`src/rtl/gpio_controller.sv`:
```
// gpio_controller: memory-mapped GPIO with atomic set/clear, edge capture and masked irq; GPIO_DEBOUNCE_EN adds an input debouncer.
// Latency: ack/rdata one cycle after req; pin to IN 3 cycles (debounced: DEBOUNCE_CYCLES+3 .. 2*DEBOUNCE_CYCLES+3).
// Backpressure: none, one access per cycle accepted and acked, ack never stalls.
module gpio_controller #(
   parameter logic [31:0] BASE_ADDR       = 32'hFFFF_0000,
   parameter int          IN_WIDTH        = 10,
   parameter int          OUT_WIDTH       = 10,
   parameter int          DEBOUNCE_CYCLES = 50000
) (
   input  logic                 clk,
   input  logic                 rst,
   input  logic                 req,
   input  logic [31:0]          addr,
   input  logic                 rw,
   input  logic [1:0]           size,
   input  logic [31:0]          wdata,
   output logic [31:0]          rdata,
   output logic                 ack,
   input  logic [IN_WIDTH-1:0]  gpio_in,
   output logic [OUT_WIDTH-1:0] gpio_out,
   output logic                 irq
);
   if (DEBOUNCE_CYCLES < 2) begin : g_bad_debounce
      $error("DEBOUNCE_CYCLES must be at least 2");
   end

   logic                 hit;
   logic                 wr;
   logic [2:0]           sel;
   logic [3:0]           lane_en;
   logic [31:0]          wmask;
   logic [31:0]          wbits;
   logic [31:0]          rd_mux;
   logic [31:0]          out_n;
   logic [31:0]          en_n;
   logic [31:0]          edge_clr;
   logic [IN_WIDTH-1:0]  sync1;
   logic [IN_WIDTH-1:0]  sync2;
   logic [IN_WIDTH-1:0]  in_reg;
   logic [IN_WIDTH-1:0]  in_next;
   logic [IN_WIDTH-1:0]  edge_reg;
   logic [IN_WIDTH-1:0]  irq_en;
   logic [OUT_WIDTH-1:0] out_reg;
   logic                 unused_bits;

   assign hit = req && (addr[31:5] == BASE_ADDR[31:5]);
   assign wr  = hit && rw;
   assign sel = addr[4:2];

   always_comb begin
      lane_en = 4'b1111;
      case (size)
         2'd0:    lane_en = 4'b0001 << addr[1:0];
         2'd1:    lane_en = addr[1] ? 4'b1100 : 4'b0011;
         default: lane_en = 4'b1111;
      endcase
   end

   assign wmask = {{8{lane_en[3]}}, {8{lane_en[2]}}, {8{lane_en[1]}}, {8{lane_en[0]}}};
   assign wbits = wdata & wmask;

   // Unwritten lanes: keep for OUT/IRQ_EN, contribute 0 for SET/CLR/RW1C.
   always_comb begin
      out_n    = 32'(out_reg);
      en_n     = 32'(irq_en);
      edge_clr = '0;
      if (wr) begin
         case (sel)
            3'd1:    out_n    = (32'(out_reg) & ~wmask) | wbits;
            3'd2:    out_n    = 32'(out_reg) | wbits;
            3'd3:    out_n    = 32'(out_reg) & ~wbits;
            3'd4:    edge_clr = wbits;
            3'd5:    en_n     = (32'(irq_en) & ~wmask) | wbits;
            default: ;
         endcase
      end
   end

   always_comb begin
      rd_mux = '0;
      case (sel)
         3'd0:    rd_mux = 32'(in_reg);
         3'd1:    rd_mux = 32'(out_reg);
         3'd4:    rd_mux = 32'(edge_reg);
         3'd5:    rd_mux = 32'(irq_en);
         default: rd_mux = '0;
      endcase
   end

`ifdef GPIO_DEBOUNCE_EN
   localparam int CNT_W = $clog2(DEBOUNCE_CYCLES);

   logic [CNT_W-1:0]    tick_cnt;
   logic                tick;
   logic [IN_WIDTH-1:0] prev_smp;
   logic [IN_WIDTH-1:0] agree;

   assign tick    = (tick_cnt == CNT_W'(DEBOUNCE_CYCLES - 1));
   assign agree   = ~(sync2 ^ prev_smp);
   // A bit moves only when two consecutive tick samples agree.
   assign in_next = tick ? ((in_reg & ~agree) | (sync2 & agree)) : in_reg;

   always_ff @(posedge clk) begin
      if (rst) begin
         tick_cnt <= '0;
         prev_smp <= '0;
      end else begin
         tick_cnt <= tick ? '0 : tick_cnt + CNT_W'(1);
         if (tick) prev_smp <= sync2;
      end
   end
`else
   assign in_next = sync2;
`endif

   always_ff @(posedge clk) begin
      if (rst) begin
         sync1    <= '0;
         sync2    <= '0;
         in_reg   <= '0;
         edge_reg <= '0;
         irq_en   <= '0;
         out_reg  <= '0;
         irq      <= 1'b0;
         ack      <= 1'b0;
         rdata    <= '0;
      end else begin
         sync1    <= gpio_in;
         sync2    <= sync1;
         in_reg   <= in_next;
         // A fresh edge overrides a same-cycle write-1-to-clear.
         edge_reg <= (edge_reg & ~edge_clr[IN_WIDTH-1:0]) | (in_next ^ in_reg);
         irq_en   <= en_n[IN_WIDTH-1:0];
         out_reg  <= out_n[OUT_WIDTH-1:0];
         irq      <= |(edge_reg & irq_en);
         ack      <= hit;
         rdata    <= (hit && !rw) ? rd_mux : '0;
      end
   end

   assign gpio_out    = out_reg;
   assign unused_bits = ^{out_n, en_n, edge_clr};
endmodule

```
`config.mk`:
```
export PLATFORM = ihp-sg13g2
export DESIGN_NAME = gpio_controller
export DESIGN_NICKNAME = d
export VERILOG_FILES = /design/src/rtl/gpio_controller.sv
export SDC_FILE = /design/constraint.sdc
export NUM_CORES = 1
export LEC_CHECK = 0
export ABC_AREA = 1
export BUFFER_PORTS_ARGS = -buffer_cell sg13g2_buf_4
export CAP_MARGIN = 40
export CORE_AREA = 20 20 172 175
export CTS_BUF_LIST = sg13g2_buf_4
export DETAILED_ROUTE_END_ITERATION = 7
export DIE_AREA = 0 0 192 195
export PLACE_DENSITY_LB_ADDON = 0.25
export REMOVE_ABC_BUFFERS = 1
export SKIP_LAST_GASP = 1
export SYNTH_ARGS = -nofsm -noshare
export SYNTH_HDL_FRONTEND = slang
export SYNTH_SLANG_ARGS = --single-unit
```
`constraint.sdc`:
```
create_clock -name clk -period 1 [get_ports clk]
set_input_delay 0 -clock clk [delete_from_list [all_inputs] [get_ports clk]]
set_output_delay 0 -clock clk [all_outputs]
set_load 0.005 [all_outputs]
```
==> results of run 1 <==
-- worst reg2reg max path, stage delays in order (launching register included) --
cell,delay (ps)
dfrbpq_1,190
nand2_1,50
nand3_1,100
a221oi_1,120
a21oi_1,90
-- cells by family after synthesis --
group	share of synthesized area [%]
other cells	0.213
compound gates	9.74
xor+xnor	2.13
flops	51.8
buf+inv	8.87
simple gates	27.2
-- area by class of cell --
cell class	instances	area (sq um)
Fill cell	1481	13500
Sequential cell	72	3530
Multi-Input combinational cell	302	2660
Timing Repair Buffer	159	1980
Tie cell	94	682
Inverter	54	299
Clock buffer	17	247
Clock inverter	8	43.5
-- power by group through the flow --
stage / logic [uW] / registers [uW] / clock network [uW]
2_1_floorplan: 195 / 4030 / 0
3_3_place_gp: 431 / 4040 / 0
3_5_place_dp: 439 / 4040 / 0
4_1_cts: 492 / 3990 / 1390
5_1_grt: 557 / 3990 / 1510
6_report: 500 / 3990 / 1340
-- final timing paths --
kind	startpoint	to	slack, ps	cells after the start
hold / removal	wdata[6]	irq_en[6]$_SDFFE_PP0P_	20	5
hold reg to reg	sync1[1]$_SDFF_PP0_	in_next[1]$_SDFF_PP0_	250	1
setup / recovery	rst	rdata[6]$_SDFF_PP0_	110	8
setup reg to reg	edge_reg[8]$_SDFF_PP0_	irq$_SDFF_PP0_	340	4
-- repair_timing --
item | CTS | global route
endpoints found under the hold margin | 21 | 0
setup buffers | 0 | 0
hold buffers | 20 | 0
-- through the flow --
stage                     power, uW  util (%)  area (sq um)
after floorplan                4230         -          7170
after CTS                      5880      41.2          9440
after global placement         4470      38.5          8830
after global routing           6060      41.2          9440
final                          5830      41.2          9440
after detailed placement       4480      38.5          8830
-- routing by layer --
metal / global-route usage [%] / routed length (microns) / share of wire (%) / up-vias
Metal4: 0.164 / 364 / 2.3 / 0
Metal1: - / - / - / 1911
Metal3: 9.64 / 7430 / 47 / 62
Metal5: 0 / 0 / 0 / -
Metal2: 13.6 / 7850 / 50 / 1504
-- placed cells by master (no fill, tap or decap), types with 3 or more instances in the layout --
master / n
inv_1: 59
dfrbpq_1: 72
a22oi_1: 20
nor2_1: 20
nand4_1: 12
nor2b_1: 40
tiehi: 72
nand2_2: 7
buf_2: 7
nand3_1: 16
nor2_2: 7
nand2_1: 114
buf_1: 46
inv_2: 3
a21oi_1: 33
dlygate4sd3_1: 20
tielo: 22
xnor2_1: 10
buf_4: 102
o21ai_1: 13
==> results.tsv, run 1 <==
stage	metric	value	unit
die	die_area	0.0374	sq mm
clocking	insertion_delay	290	ps
detailed_routing	ant_nets	0	
die	nWellTaps	0	
status	status	complete, but fails checks	
setup_path	end_kind	flop	
die	ios	124	
clocking	cts_htree_levels	4	
timing	min_period	894	ps
detailed_routing	num_vias	3477	
setup_path	critical_path_class	input pin to flop	
setup_path	cp_common_cell	inv_1	
timing	finalSetupTns	0	ps
setup_path	arrival	1050	ps
pwr	p_clk_share	22.9	%
pwr	comb_power_share	8.6	%
logic_synthesis	synth_area	0.00681	sq mm
timing	fin_skew	8.94	ps
logic_synthesis	synth_seq_area_share	51.8	%
timing	rsz0062_at_grt	no	
timing	drv_slew	0	
setup_path	cp_slowest_stage_delay	370	ps
clocking	cts_sinks	72	
place	io_buffers	79	
setup_path	critPathRequiredTime	1160	ps
pwr	p_sw_share	16.5	%
timing	setup_viol	0	
timing	drv_fanout	1	
global_routing	grt_pass1_wl	23.9	mm
detailed_routing	wire_per_inst	22.2	microns
timing	hold_ws	15.6	ps
timing	fin_ws	106	ps
logic_synthesis	synth_common_cells	nand2_1, dfrbpq_1, inv_1	
setup_path	critical_path.cell_chain	dlygate4sd3_1, buf_4, inv_1, nand2_1, inv_1, nand3_1, buf_1, a21oi_1	
status	violations	max-fanout violations	
clocking	root_buffer	buf_4	
setup_path	cp_slowest_cell	dlygate4sd3_1	
hold_path	hold_class	input pin to flop	
place	dp_hpwl	12.8	mm
setup_path	crit_family	buffers and inverters	
die	core_area	0.0229	sq mm
logic_synthesis	syn_inst	468	
place	pre_cts_ws	-151	ps
clocking	cts_made_buffers	17	
logic_synthesis	post-synth-top-area-cell	dfrbpq_1	
clocking	cts_resized	0	
flow_run	cap_viol_max_count	0	
cells_and_area	final_nets	780	
logic_synthesis	ys_ff_latch	72	
die	die_x	192	microns
place	dp.cells	661	
detailed_routing	routed_wl	15.6	mm
detailed_routing	viasPerCell	4.92	
logic_synthesis	synth.area.top_cells	dfrbpq_1, nand2_1, nor2b_1	
global_routing	antenna_found_initial	0	
detailed_routing	first_iter_violations	113	
logic_synthesis	synth_ff_type	dfrbpq_1	
setup_path	path_buf_inv	5	
logic_synthesis	post-synth-top-count-cell	nand2_1	
global_routing	first_global_vias	3613	
clocking	cts.clk_slew.worst_paths	40	ps
timing	period_share	89.4	%
detailed_routing	firstDrtPassIters	4	
logic_synthesis	synth_top_area_share	51.8	%
logic_synthesis	syn_area_per_cell	14.6	sq um
pwr	power.switching	963	uW
pwr	power.internal	4870	uW
cells_and_area	antennaDiodeCount	0	
timing	tightest_slew	175	ps
logic_synthesis	yosysWarnings	1	
cells_and_area	drive_gt1_share	18.3	%
pwr	leakage	0.883	uW
die	die_h	195	microns
pwr	seqPwrFrac	68.5	%
global_routing	grt_start_max_net_pins	17	
logic_synthesis	synth.distinct_cells	26	
die	num_rows	40	
cells_and_area	fin_cells	706	
pwr	vdd_drop_max	9.14	mV
global_routing	grt_usage	5.74	%
detailed_routing	route.detailed.drc	0	
clocking	cts.path.max_buffers	2	
die	start_util	29.7	%
pwr	pwr_density_cell	618	mW/mm^2
place	place_congestion	0.566	
timing	hold_viol	0	
setup_path	worstPathMaxFanout	8	
timing	relSlewSlack	93.0	%
cells_and_area	area_delta_synth_final	38.7	%
timing	fmax	1120	MHz
global_routing	grt_overflow_total	0	
setup_path	worst_setup_path_start_kind	input pin	
clocking	cts_tree	done	
Power figures use the tool's default switching activity.
==> run 2: changes to the inputs <==
MAX_ROUTING_LAYER = Metal4   (was unset)
==> results.tsv, run 2 (same netlist as run 1, synthesis figures left out) <==
stage	metric	value	unit
timing	min_period	893	ps
clocking	cts.clk_slew.worst_paths	40	ps
die	ios	124	
die	nWellTaps	0	
timing	period_share	89.3	%
setup_path	critical_path_class	input pin to flop	
timing	hold_viol	0	
detailed_routing	top_layer_used	Metal4	
detailed_routing	wl_metal2	7.63	mm
clocking	cts_htree_levels	4	
detailed_routing	route.detailed.drc	0	
flow_run	cap_viol_max_count	0	
clocking	post-cts-setup-buffers	0	
cells_and_area	antennaDiodeCount	0	
place	dp_hpwl	12.8	mm
detailed_routing	firstDrtPassIters	4	
place	io_buffers	79	
cells_and_area	final_cell_mix	nand2_1, buf_4, dfrbpq_1, tiehi, inv_1	
status	status	complete, but fails checks	
cells_and_area	final_nets	780	
timing	fin_ws	107	ps
clocking	cts_tree	done	
cells_and_area	final_common_cell	nand2_1	
die	num_rows	40	
global_routing	grt_start_max_net_pins	17	
clocking	cts_made_buffers	17	
status	violations	max-fanout violations	
place	place_area	0.00883	sq mm
timing	setup_viol	0	
detailed_routing	wl_metal4	471	microns
setup_path	cp_common_cell	inv_1	
cells_and_area	fin_area	0.00944	sq mm
timing	rsz0062_at_grt	no	
clocking	cts_resized	0	
setup_path	cp_slowest_stage_delay	370	ps
timing	relSlewSlack	92.7	%
clocking	root_buffer	buf_4	
setup_path	arrival	1050	ps
detailed_routing	wire_per_inst	22.2	microns
pwr	total_power	5820	uW
setup_path	critPathRequiredTime	1150	ps
global_routing	grt_pass1_wl	23.9	mm
clocking	insertion_delay	290	ps
global_routing	first_global_vias	3642	
place	place_congestion	0.707	
detailed_routing	wl_metal3	7.54	mm
timing	drv_fanout	1	
pwr	pwr_density_cell	617	mW/mm^2
die	die_h	195	microns
die	die_area	0.0374	sq mm
timing	tightest_slew	182	ps
detailed_routing	num_vias	3456	
setup_path	cp_slowest_cell	dlygate4sd3_1	
global_routing	antenna_found_initial	0	
detailed_routing	viasPerCell	4.90	
global_routing	grt_overflow_total	0	
clocking	postCtsHoldBufs	20	
die	start_util	29.7	%
setup_path	worstPathMaxFanout	8	
detailed_routing	ant_nets	0	
place	pre_cts_ws	-151	ps
global_routing	grt_usage	7.94	%
cells_and_area	drive_gt1_share	18.3	%
timing	fin_skew	8.76	ps
timing	drv_slew	0	
detailed_routing	routed_wl	15.6	mm
clocking	cts.path.max_buffers	2	
die	core_area	0.0229	sq mm
setup_path	critical_path.cell_chain	dlygate4sd3_1, buf_4, inv_1, nand2_1, inv_1, nand3_1, buf_1, a21oi_1	
clocking	cts_sinks	72	
setup_path	worst_setup_path_start_kind	input pin	
detailed_routing	first_iter_violations	104	
setup_path	end_kind	flop	
pwr	vdd_drop_max	9.05	mV
timing	fmax	1120	MHz
cells_and_area	area_delta_synth_final	38.7	%
pwr	leakage	0.883	uW
die	die_x	192	microns
hold_path	hold_class	input pin to flop	
run 2: power breakdown:
group	internal, uW	switching [uW]	total (uW)
Clock	642	685	1330
Sequential	3970	27.2	4000
Combinational	258	242	500
Total	4870	955	5820
run 2: routing by layer:
metal   global-route usage [%]  vias up
Metal4                   0.164        0
Metal3                    9.79       73
Metal2                    13.4     1475
Metal1                       -     1908
Metal5                       -        -
run 2: path summary, 6_finish.rpt:
kind | startpoint | end | slack, ps | depth (start not counted)
worst min-delay path | wdata[6] | irq_en[6]$_SDFFE_PP0P_ | 20 | 5
worst max-delay path | rst | rdata[6]$_SDFF_PP0_ | 110 | 8
worst max register to register | edge_reg[8]$_SDFF_PP0_ | irq$_SDFF_PP0_ | 340 | 4
worst min register to register | sync1[1]$_SDFF_PP0_ | in_next[1]$_SDFF_PP0_ | 250 | 1
run 2: per-stage QoR:
step / utilization, % / setup TNS (ps) / hold slack [ps] / std cells
6_report: 41.2 / 0 / 22.2 / 706
5_1_grt: 41.2 / 0 / 11.0 / 706
4_1_cts: 41.2 / 0 / 0.143 / 706
3_5_place_dp: 38.5 / -2690 / 155 / 661
3_3_place_gp: 38.5 / -1980 / 153 / 661
2_1_floorplan: - / -875 / 52.7 / 522
run 2: worst max-delay path, delay by kind of cell:
family	cells	cell delay, ps
and+or+nand+nor	2	180
buffers and inverters	5	780
AOI/OAI and AO/OA	1	100
run 2: final cells by class:
class,instances,area (sq um)
clock buffers,17,247
flip-flops and latches,72,3530
clock inverters,8,43.5
repair buffers,159,1980
inverters,54,299
multi-input cells,302,2660
fillers,1481,13500
tie cells,94,682
==> run 3: changes to the inputs <==
CORE_AREA = 20 20 161 164   (was 20 20 172 175)
DIE_AREA = 0 0 181 184   (was 0 0 192 195)
SETUP_SLACK_MARGIN = 0.2   (was unset)
clock period = 0.8 ns   (was 1 ns; I/O delays follow)
==> results.tsv, run 3 (same netlist as run 1, synthesis figures left out) <==
stage	metric	value	unit
place	dp.cells	671	
timing	drv_fanout	1	
timing	fin_skew	4.12	ps
detailed_routing	ant_nets	0	
clocking	cts_tree	done	
setup_path	cp_slowest_stage_delay	200	ps
timing	rsz0062_at_grt	yes	
setup_path	crit_family	compound AO/OA/AOI/OAI gates	
setup_path	path_buf_inv	0	
setup_path	critical_path.cell_chain	nand2_2, nand3_1, a221oi_1, a21oi_1	
clocking	cts_made_buffers	17	
setup_path	critical_path_class	flop to flop	
timing	period_share	91.1	%
cells_and_area	area_delta_synth_final	54.7	%
cells_and_area	final_nets	811	
hold_path	hold_class	input pin to flop	
pwr	vdd_drop_max	11.3	mV
die	die_h	184	microns
detailed_routing	routed_wl	16.8	mm
setup_path	worst_setup_path_start_kind	flop	
timing	drv_slew	0	
status	status	complete, but fails checks	
cells_and_area	final_cell_mix	buf_4, nand2_1, tiehi, buf_1, dfrbpq_1	
timing	hold_viol	1	
detailed_routing	num_vias	3739	
timing	setup_viol	0	
die	die_area	0.0333	sq mm
clocking	cts.path.max_buffers	2	
die	die_x	181	microns
detailed_routing	wire_per_inst	22.8	microns
cells_and_area	num-fill-cells	1120	
setup_path	end_kind	flop	
cells_and_area	antennaDiodeCount	0	
pwr	total_power	7420	uW
timing	min_period	728	ps
cells_and_area	drive_gt1_share	33.4	%
setup_path	cp_slowest_cell	dfrbpq_2	
clocking	cts_htree_levels	4	
pwr	pwr_density_cell	704	mW/mm^2
setup_path	arrival	890	ps
setup_path	critPathRequiredTime	960	ps
place	place_area	0.00904	sq mm
cells_and_area	fin_cells	737	
detailed_routing	first_iter_violations	139	
status	violations	negative hold slack, max-fanout violations	
place	place_congestion	0.717	
cells_and_area	final_util	53.6	%
die	ios	124	
detailed_routing	viasPerCell	5.07	
detailed_routing	firstDrtPassIters	4	
timing	tightest_slew	166	ps
setup_path	worstPathMaxFanout	3	
die	nWellTaps	0	
global_routing	grt_usage	9.61	%
flow_run	cap_viol_max_count	0	
die	core_area	0.0197	sq mm
global_routing	first_global_vias	3841	
timing	fmax	1370	MHz
global_routing	grt_overflow_total	0	
die	start_util	34.6	%
cells_and_area	final_common_cell	buf_4	
place	io_buffers	79	
global_routing	grt_start_max_net_pins	17	
clocking	root_buffer	buf_4	
timing	relSlewSlack	93.4	%
timing	hold_ws	-62.4	ps
place	dp_hpwl	12.6	mm
clocking	cts.clk_slew.worst_paths	50	ps
clocking	cts_sinks	72	
die	num_rows	37	
clocking	insertion_delay	290	ps
global_routing	grt_pass1_wl	25.8	mm
pwr	leakage	0.643	uW
global_routing	antenna_found_initial	0	
detailed_routing	route.detailed.drc	0	
cells_and_area	fin_area	0.0105	sq mm
run 3: changes by cell type in the layout (fill, tap and decap cells not counted), moves of 19 or more:
cell / change
nand2_1: -41
buf_4: -25
a21oi_1: -19
buf_8: +33
a21oi_2: +19
nand2_2: +41
run 3: where the power goes:
| group | internal [uW] | switching, uW |
|---|---|---|
| clock network | 804 | 880 |
| logic | 391 | 341 |
| registers | 4970 | 34.3 |
run 3: area by class of cell:
| type | count | area [sq um] | area share [%] |
|---|---|---|---|
| Sequential cell | 72 | 3560 | 33.8 |
| Multi-Input combinational cell | 302 | 2970 | 28.2 |
| Timing Repair Buffer | 190 | 2710 | 25.7 |
| Tie cell | 94 | 682 | 6.48 |
| Inverter | 54 | 323 | 3.07 |
| Clock buffer | 17 | 247 | 2.34 |
| Clock inverter | 8 | 43.5 | 0.413 |
run 3: layer usage:
| metal | routed length [microns] | global-route usage [%] | vias up |
|---|---|---|---|
| Metal1 | - | - | 1965 |
| Metal2 | 8650 | 17.6 | 1664 |
| Metal3 | 7460 | 10.8 | 110 |
| Metal4 | 673 | 0.0412 | 0 |
| Metal5 | 0 | - | - |
run 3: worst paths after layout:
| kind | start | endpoint | slack, ps | depth (start not counted) |
|---|---|---|---|---|
| setup / recovery | edge_reg[8]$_SDFF_PP0_ | irq$_SDFF_PP0_ | 70 | 4 |
| hold / removal | rst | ack$_SDFF_PP0_ | -60 | 4 |
| setup reg to reg | edge_reg[8]$_SDFF_PP0_ | irq$_SDFF_PP0_ | 70 | 4 |
| hold reg to reg | sync1[4]$_SDFF_PP0_ | in_next[4]$_SDFF_PP0_ | 260 | 1 |
run 3: tightest hold or removal path, stage by stage:
cell     delay [ps]
buf_4            80
inv_1            50
nand2_2          40
inv_2            30
run 3: what timing repair did:
item / 4_1_cts / 5_1_grt
hold buffers: 15 / 3
setup buffers: 18 / 5
setup endpoints to repair: 52 / 60
pin swaps: 39 / 25
hold endpoints to repair: 16 / 4
resized for setup: 103 / 39
run 3: metrics by stage:
stage	setup TNS [ps]	worst slack, ps
2_1_floorplan	-4860	-291
3_3_place_gp	-8160	-267
3_5_place_dp	-9230	-284
4_1_cts	0	48.8
5_1_grt	0	26.6
6_report	0	71.5
